**src/rtl/audio_pkg.sv**
```systemverilog
// audio_pkg: shared widths, FSM states and saturating helpers for the audio demux receiver.
package audio_pkg;
   localparam int SAMPLE_W = 12;
   localparam int PHASE_W = 32;

   typedef enum logic [1:0] {ACC, ENV, OUT} state_t;

   typedef struct packed {
      logic sat;
      logic signed [SAMPLE_W-1:0] val;
   } sat_t;

   function automatic sat_t sat12(input logic signed [31:0] v);
      sat_t r;
      r.sat = v > 32'sd2047 || v < -32'sd2048;
      r.val = v > 32'sd2047 ? 12'h7ff : v < -32'sd2048 ? 12'h800 : v[11:0];
      return r;
   endfunction

   // Negation whose only overflow case (-2048) clamps to +2047
   function automatic sat_t neg12(input logic signed [SAMPLE_W-1:0] x);
      sat_t r;
      r.sat = x == {1'b1, {(SAMPLE_W-1){1'b0}}};
      r.val = r.sat ? {1'b0, {(SAMPLE_W-1){1'b1}}} : -x;
      return r;
   endfunction
endpackage

```
**src/rtl/iq_envelope.sv**
```systemverilog
// iq_envelope: window-mean scaling, |I|/|Q| and max+min/2 magnitude estimate, registered.
module iq_envelope
   import audio_pkg::*;
#(
   parameter int AVG_LOG2 = 6,
   parameter int ACC_W = SAMPLE_W + AVG_LOG2
) (
   input  logic                       clk_in,
   input  logic                       RST,
   input  logic                       en,
   input  logic signed [ACC_W-1:0]    a1,
   input  logic signed [ACC_W-1:0]    ai,
   input  logic signed [ACC_W-1:0]    aq,
   output logic signed [SAMPLE_W-1:0] ch1,
   output logic        [SAMPLE_W:0]   env
);
   logic [SAMPLE_W-1:0] i_m, q_m, mx, mn;

   // A window mean of -2048 negates to 2048, which still fits the unsigned magnitude
   assign i_m = ai[ACC_W-1] ? SAMPLE_W'(-(ai >>> AVG_LOG2)) : SAMPLE_W'(ai >>> AVG_LOG2);
   assign q_m = aq[ACC_W-1] ? SAMPLE_W'(-(aq >>> AVG_LOG2)) : SAMPLE_W'(aq >>> AVG_LOG2);
   assign mx = i_m > q_m ? i_m : q_m;
   assign mn = i_m > q_m ? q_m : i_m;

   always_ff @(posedge clk_in or negedge RST) begin
      if (!RST) begin
         ch1 <= '0;
         env <= '0;
      end else if (en) begin
         ch1 <= SAMPLE_W'(a1 >>> AVG_LOG2);
         env <= {1'b0, mx} + (SAMPLE_W+1)'(mn >> 1);
      end
   end
endmodule

```
**src/rtl/audio_demux_rx.sv**
```systemverilog
// audio_demux_rx: recovers baseband CH1 and AM subcarrier CH2 from FM-demodulated composite samples
// via integrate-and-dump, square-wave I/Q mixing, envelope detection and IIR carrier removal.
module audio_demux_rx
   import audio_pkg::*;
#(
   parameter logic [PHASE_W-1:0] FRE_WORD = 32'd268435456,
   parameter int AVG_LOG2 = 6,
   parameter int DC_SHIFT = 8
) (
   input  logic                       clk_in,
   input  logic                       RST,
   input  logic signed [SAMPLE_W-1:0] demod_in,
   input  logic                       demod_valid,
   output logic signed [SAMPLE_W-1:0] Audio_CH1,
   output logic signed [SAMPLE_W-1:0] Audio_CH2,
   output logic                       ch_valid,
   output logic                       sat_flag
);
   localparam int ACC_W = SAMPLE_W + AVG_LOG2;
   localparam int DC_W = SAMPLE_W + 1 + DC_SHIFT;

   state_t state, state_nxt;
   logic [PHASE_W-1:0] phase;
   logic [AVG_LOG2-1:0] cnt;
   logic dump;
   logic signed [ACC_W-1:0] a1, ai, aq, a1_nxt, ai_nxt, aq_nxt, d1, di, dq;
   sat_t neg, mix_i, mix_q, ch2_s;
   logic signed [SAMPLE_W-1:0] ch1;
   logic [SAMPLE_W:0] env;
   logic [DC_W-1:0] dc;
   logic signed [DC_W:0] dc_diff, dc_step;
   logic signed [SAMPLE_W+1:0] ch2_d;

   assign neg = neg12(demod_in);
   assign mix_i = phase[PHASE_W-1] ? neg : sat_t'({1'b0, demod_in});
   assign mix_q = (phase[PHASE_W-1] ^ phase[PHASE_W-2]) ? neg : sat_t'({1'b0, demod_in});
   assign a1_nxt = (cnt == '0 ? '0 : a1) + ACC_W'(demod_in);
   assign ai_nxt = (cnt == '0 ? '0 : ai) + ACC_W'($signed(mix_i.val));
   assign aq_nxt = (cnt == '0 ? '0 : aq) + ACC_W'($signed(mix_q.val));

   always_ff @(posedge clk_in or negedge RST) begin
      if (!RST) begin
         phase <= '0;
         cnt <= '0;
         dump <= 1'b0;
         a1 <= '0;
         ai <= '0;
         aq <= '0;
         d1 <= '0;
         di <= '0;
         dq <= '0;
      end else begin
         dump <= demod_valid && cnt == '1;
         if (demod_valid) begin
            phase <= phase + FRE_WORD;
            cnt <= cnt + 1'b1;
            a1 <= a1_nxt;
            ai <= ai_nxt;
            aq <= aq_nxt;
            if (cnt == '1) begin
               d1 <= a1_nxt;
               di <= ai_nxt;
               dq <= aq_nxt;
            end
         end
      end
   end

   always_ff @(posedge clk_in or negedge RST) begin
      if (!RST) state <= ACC;
      else state <= state_nxt;
   end

   always_comb begin
      state_nxt = state == ACC ? (dump ? ENV : ACC) : state == ENV ? OUT : ACC;
   end

   iq_envelope #(.AVG_LOG2(AVG_LOG2), .ACC_W(ACC_W)) u_env (
      .clk_in(clk_in),
      .RST(RST),
      .en(state == ENV),
      .a1(d1),
      .ai(di),
      .aq(dq),
      .ch1(ch1),
      .env(env)
   );

   // dc carries DC_SHIFT fractional bits; CH2 subtracts its integer part before the update
   assign dc_diff = $signed({1'b0, env, {DC_SHIFT{1'b0}}}) - $signed({1'b0, dc});
   assign dc_step = dc_diff >>> DC_SHIFT;
   assign ch2_d = $signed({1'b0, env}) - $signed({1'b0, dc[DC_W-1:DC_SHIFT]});
   assign ch2_s = sat12(32'(ch2_d));

   always_ff @(posedge clk_in or negedge RST) begin
      if (!RST) begin
         Audio_CH1 <= '0;
         Audio_CH2 <= '0;
         ch_valid <= 1'b0;
         sat_flag <= 1'b0;
         dc <= '0;
      end else begin
         ch_valid <= state == OUT;
         sat_flag <= sat_flag | (demod_valid & (mix_i.sat | mix_q.sat)) | (state == OUT & ch2_s.sat);
         if (state == OUT) begin
            Audio_CH1 <= ch1;
            Audio_CH2 <= ch2_s.val;
            dc <= DC_W'($signed({1'b0, dc}) + dc_step);
         end
      end
   end

   // A window is at least 4 samples long, so a dump can never overlap ENV/OUT
   assert property (@(posedge clk_in) disable iff (!RST) dump |-> state == ACC);
endmodule

```
**config.mk**
```make
export PLATFORM = asap7
export DESIGN_NAME = audio_demux_rx
export DESIGN_NICKNAME = d
export VERILOG_FILES = /design/src/rtl/audio_pkg.sv /design/src/rtl/iq_envelope.sv /design/src/rtl/audio_demux_rx.sv
export SDC_FILE = /design/constraint.sdc
export NUM_CORES = 1
export LEC_CHECK = 0
export BUFFER_PORTS_ARGS = -buffer_cell BUFx4_ASAP7_75t_R
export CAP_MARGIN = 40
export CORE_UTILIZATION = 44
export CORNER = BC
export CTS_BUF_LIST = BUFx4_ASAP7_75t_R BUFx8_ASAP7_75t_R
export CTS_CLUSTER_DIAMETER = 50
export CTS_CLUSTER_SIZE = 28
export DETAILED_ROUTE_END_ITERATION = 10
export SLEW_MARGIN = 10
export SYNTH_ARGS = -nofsm -noshare
export SYNTH_HDL_FRONTEND = slang
export SYNTH_SLANG_ARGS = --single-unit
```
**constraint.sdc**
```tcl
# times in ps, capacitances in fF
create_clock -name clk_in -period 890 [get_ports clk_in]
set_input_delay 89 -clock clk_in [delete_from_list [all_inputs] [get_ports clk_in]]
set_output_delay 89 -clock clk_in [all_outputs]
set_load 10 [all_outputs]
```
# After elaboration in Yosys (flattened, before gate mapping)
# Cells that the tools add are included.
# totals
reg_bits,221
out_inout_bits,26
memories,0
romBits,0
ram_bits,0
in_bits,15
latchBits,0
wordCells,62
# op_classes
bitwise_logic,6
shift,0
reduce_logical,5
n_mul,0
add_sub_neg,12
n_div,0
n_eq_ne,4
muxes,15
order_cmp,3
# ops
operator,count
12-bit two-way mux,7
18-bit adder,3
18-bit two-way mux,3
12-bit negator,3
32-bit by 29-bit adder with 32-bit output (second input constant),1
13-bit two-way mux,2
21-bit by 21-bit subtractor with 22-bit output,1
21-bit by 14-bit adder with 21-bit output,1
14-bit by 12-bit > comparator with 1-bit output (second input constant),1
14-bit by 12-bit < comparator with 1-bit output (second input constant),1
13-bit by 13-bit subtractor with 14-bit output,1
12-bit by 11-bit adder with 13-bit output,1
12-bit == test (second input constant),1
12-bit > comparator,1
6-bit by 1-bit adder with 6-bit output (second input constant),1
6-bit == test (second input constant),1
6-bit logical NOT,1
2-bit two-way mux,2
1-bit bitwise OR,3
1-bit bitwise AND,2
2-bit by 1-bit == test with 1-bit output (second input constant),1
2-bit == test (second input constant),1
2-bit logical NOT,1
2-bit AND reduction,1
4 further kinds,4

# Logic depth before layout (Yosys ltp)
# depth
word_depth,7
mapped_depth,22
depth_no_buf,18

# Cells and area by module
# A second synthesis with hierarchy kept.
# unflattened
hier_cells,2151
hier_area_um2,275.970
# by_module_without_submodules
mod,area_per_inst_um2,instances,seq_area_each_um2,cells_each
audio_demux_rx,224.124,1,63.685,1743
iq_envelope,51.846,1,9.098,408

# Least setup slack after synthesis
# OpenSTA, ideal clock, no wires.
# synth_path
kind,register to register
from,register cnt[3]
to,register d1[17]
path_stages_with_launch,23
period_less_slack_ps,596.0
t_required_ps,875.2
slack_ps,294.0
n_path_buf,4
t_arrival_ps,581.3
setup_ps,14.8
cell_sequence,DFFASRHQNx1 AND4x1 AND2x2 BUFx2 BUFx2 BUFx2 OR3x1 FAx1 FAx1 AO221x1 OAI21x1 AO32x1 BUFx2 MAJx2 OA221x2 OA211x2 AO221x1 AO32x1 OA31x2 AO21x1 NAND2x1 AND4x1 OA31x2
# synth_between
elab_chain_len,3
elab_cells_between_ends,5
classes_between,add/sub: 1; eq/ne: 1; mux: 1; reduce/logical: 2
# synth_lines
element,line_no,rtl
start: declaration,audio_demux_rx.sv:24,logic [AVG_LOG2-1:0] cnt;
start signal: assignment,audio_demux_rx.sv:56,cnt <= cnt + 1'b1;
6-bit logical NOT,audio_demux_rx.sv:37,assign a1_nxt = (cnt == '0 ? '0 : a1) + ACC_W'(demod_in);
18-bit two-way mux,audio_demux_rx.sv:37,
18-bit adder,audio_demux_rx.sv:37,
end signal: assignment,audio_demux_rx.sv:61,d1 <= a1_nxt;
end: declaration,audio_demux_rx.sv:26,"logic signed [ACC_W-1:0] a1, ai, aq, a1_nxt, ai_nxt, aq_nxt, d1, di, dq;"
# Parallel ways exist; a longest one is shown, timed or not.
# A chain may end at the register's enable or synchronous reset.

# Final worst setup path
# Same ends and word-level chain as after synthesis.

==> results.md <==
* Post-Route WL at 4480 um
* Sequential area share after synthesis at 29.2%
* Port Buf Inserts at 40
* Syn-to-layout area delta at 7.63%
* Cell count after synthesis at 1693
* Quantity of gates resized following cts at 0
* Ranking of synthesized cells by area: DFFASRHQNx1 (29%), XNOR2x2 (10%), AO21x1 (7.6%)
* Total grt overflow at 0
* Skew-Pair Late Insertion Delay at 55 ps
* Crit path DAT at 676 ps
* Worst setup slack for register-to-register paths at 255 ps
* Synth Cell Area at 226 um2
* # DRC at 0
* Final hold vios at 0
* RSZ-0062 raised after global routing: false
* Fmax at 1.57 GHz
* Rows at 83
* Critical Path Source Type: flip-flop
* Postcts setup bufs at 0
* Reg clk slew, reported paths at 16 ps
* Total track usage at 8.91%
* Vias after detailed routing at 15500
* Hpwl dp at 3320 um
* Worst slew pin tran at 248 ps
* Worst r2r dst: d1[17]
* Layout cell share with drive strength beyond 1 at 35.3%
* Number of CTS-inserted buffers at 17
* Root Driver: BUFx8
* CTS tree: built
* Number of global-route vias before repair at 14100
* Tmin final at 635 ps
* Ys flop type: DFFASRHQNx1
* Reg-to-reg startpoint: cnt[3]
* Synth cell count leaders: AO21x1 (197), DFFASRHQNx1 (174), XNOR2x2 (145)
* Max Slew Vio Count at 0
* Worst Hold End: Audio_CH2[7]
* Flops & latches, synth at 174
* CP required at 931 ps
* Min-Delay Path Depth at 1
* Async SR Flop Fraction at 100%
* Core ar. at 506 um2
* Most frequent cell after synthesis: AO21x1
* Crit path kind: reg -> reg
* Yosys warns at 1
* Diode count at 0
* Antenna-violating nets left at 0
* FILL cells at 2622
* Placer Congestion at 0.558
* Status: finished, final reports clean
* Pre-antenna DRT Iters at 4
* Worst-path maximum fanout at 43
* First-pass GRT wire length at 7090 um
* Post-DR wirelength/cell at 2.21 um
* Max Buffers Root-to-Sink at 2
* Drt first-iter violations at 326
* Dpl ws at 267 ps
* Initial core utilization at 44.6%
* Register area at 66.0 um2
* CP Capture Type: flip-flop
* Final period util at 71.4%
* Hold Startpoint: Audio_CH2[7]
* Rel. slew slack at 22.4%
* Final net count at 1871
* Area of the multi-input gates at 147 um2
* DIE WIDTH at 24.6 um
* Cts hold-fix bufs at 0
* Depth of the worst register-to-register path at 19
* Die Ht at 24.6 um
* Mean Syn Cell Area at 0.133 um2
* # IOs at 41
* Die area at 607 um2
* Setup skew after layout at 7.04 ps
* Min Hold Slack at 38.6 ps
* Synth top area share at 29.2%
* Largest net degree at the start of global routing at 103
* Setup Total Neg Slack at 0 ps
* H-tree depth at 4
* Biggest area consumer among synthesized cells: DFFASRHQNx1
* Vias per cell at 7.67
* Clock tree sinks at 174
* Number of library cell types mapped by synthesis at 50
* Setup ws final at 255 ps
* Endpoints failing setup at 0
* Max_cap viols at 0
* Min-delay worst type: reg -> reg
[through the flow]
step | cell area [um2] | std cells | utilization [%]
after floorplan | 233 | 1866 | -
after global placement | 236 | 1990 | 46.6
after detailed placement | 236 | 1991 | 46.7
after CTS | 242 | 2023 | 47.9
after global routing | 243 | 2024 | 48.0
final | 243 | 2024 | 48.0
[placed cells by master, fill, tap and decap left out, types with 5 or more instances in the layout]
cell and count:
AND2x2 129, OAI21x1 31, XOR2x2 42, DFFASRHQNx1 174, AO221x1 11, AND3x1 61
AOI211x1 7, OA21x2 98, BUFx4 40, AO32x1 18, NOR2x1 64, AO21x1 197
TIEHIx1 174, INVx1 138, NAND3x1 6, OA211x2 31, AOI22x1 10, AO22x1 13
AOI21x1 73, AO31x2 18, NAND2x1 106, BUFx8 17, OR2x2 37, AND5x1 5
OA22x2 9, XNOR2x2 145, OA31x2 5, OR3x1 44, AO211x2 7, FAx1 11
AND4x1 24, BUFx3 7, OR4x1 15, MAJx2 38, NOR3x1 6
[critical path, stage by stage (launching register included)]
cell,delay (ps)
DFFASRHQNx1,52
AND4x1,25
BUFx3,26
AND2x2,77
OR3x1,33
FAx1,27
FAx1,38
AO221x1,35
OAI21x1,8
AO32x1,35
OA211x2,30
OA221x2,25
OA211x2,26
AO221x1,23
AO32x1,25
OA31x2,20
AO21x1,26
NAND2x1,11
AND4x1,27
OA31x2,22
[per-layer routing]
metal | up-vias | share of wire (%) | GRT usage (%) | wire (um)
M1 | 5961 | - | - | -
M2 | 8994 | 39 | 19.3 | 1730
M3 | 498 | 55 | 20.1 | 2470
M4 | 63 | 4.6 | 1.75 | 206
M5 | 0 | 1.7 | 1.88 | 75
M6 | 0 | 0 | 0 | 0
M7 | - | 0 | 0 | 0
[area by class of cell]
| type | count | share of cell area [%] |
|---|---|---|
| multi-input cells | 1290 | 60.4 |
| flip-flops and latches | 174 | 27.2 |
| tie cells | 174 | 3.14 |
| inverters | 138 | 2.49 |
| repair buffers | 50 | 2.26 |
| well taps | 166 | 1.99 |
| clock inverters | 15 | 1.35 |
| clock buffers | 17 | 1.23 |
[state kept, by name (all words and copies together) (netlist names), 4 cells and up]
register and count:
phase 4, aq 18, di 12, dc 21, a1 18, dq 12, u_env.ch1 12, Audio_CH2 12
ai 18, u_env.env 12, d1 12, cnt 6, Audio_CH1 12
[worst max-delay path by stage]
| stage | startpoint | endpoint | depth (start not counted) |
|---|---|---|---|
| 2_1_floorplan | cnt[3] | d1[17] | 22 |
| 4_1_cts | cnt[3] | d1[17] | 19 |
| 5_1_grt | cnt[3] | d1[17] | 19 |
| 6_report | cnt[3] | d1[17] | 19 |
| 3_5_place_dp | cnt[3] | d1[17] | 19 |
| 3_3_place_gp | cnt[3] | d1[17] | 19 |
[logic make-up after synthesis]
group                      Yosys count  share of synthesized area [%]
other                                1                         0.0194
xor gates and xnor gates           192                           13.7
buffers and inverters              228                           5.75
adders and majority gates           49                           3.21
and+or+nand+nor                    506                           20.7
AOI/OAI and AO/OA                  543                           27.4
DFF                                174                           29.2
Power is not shown: default switching activity piles up to over one toggle a cycle in this logic, so the estimate is an artifact.
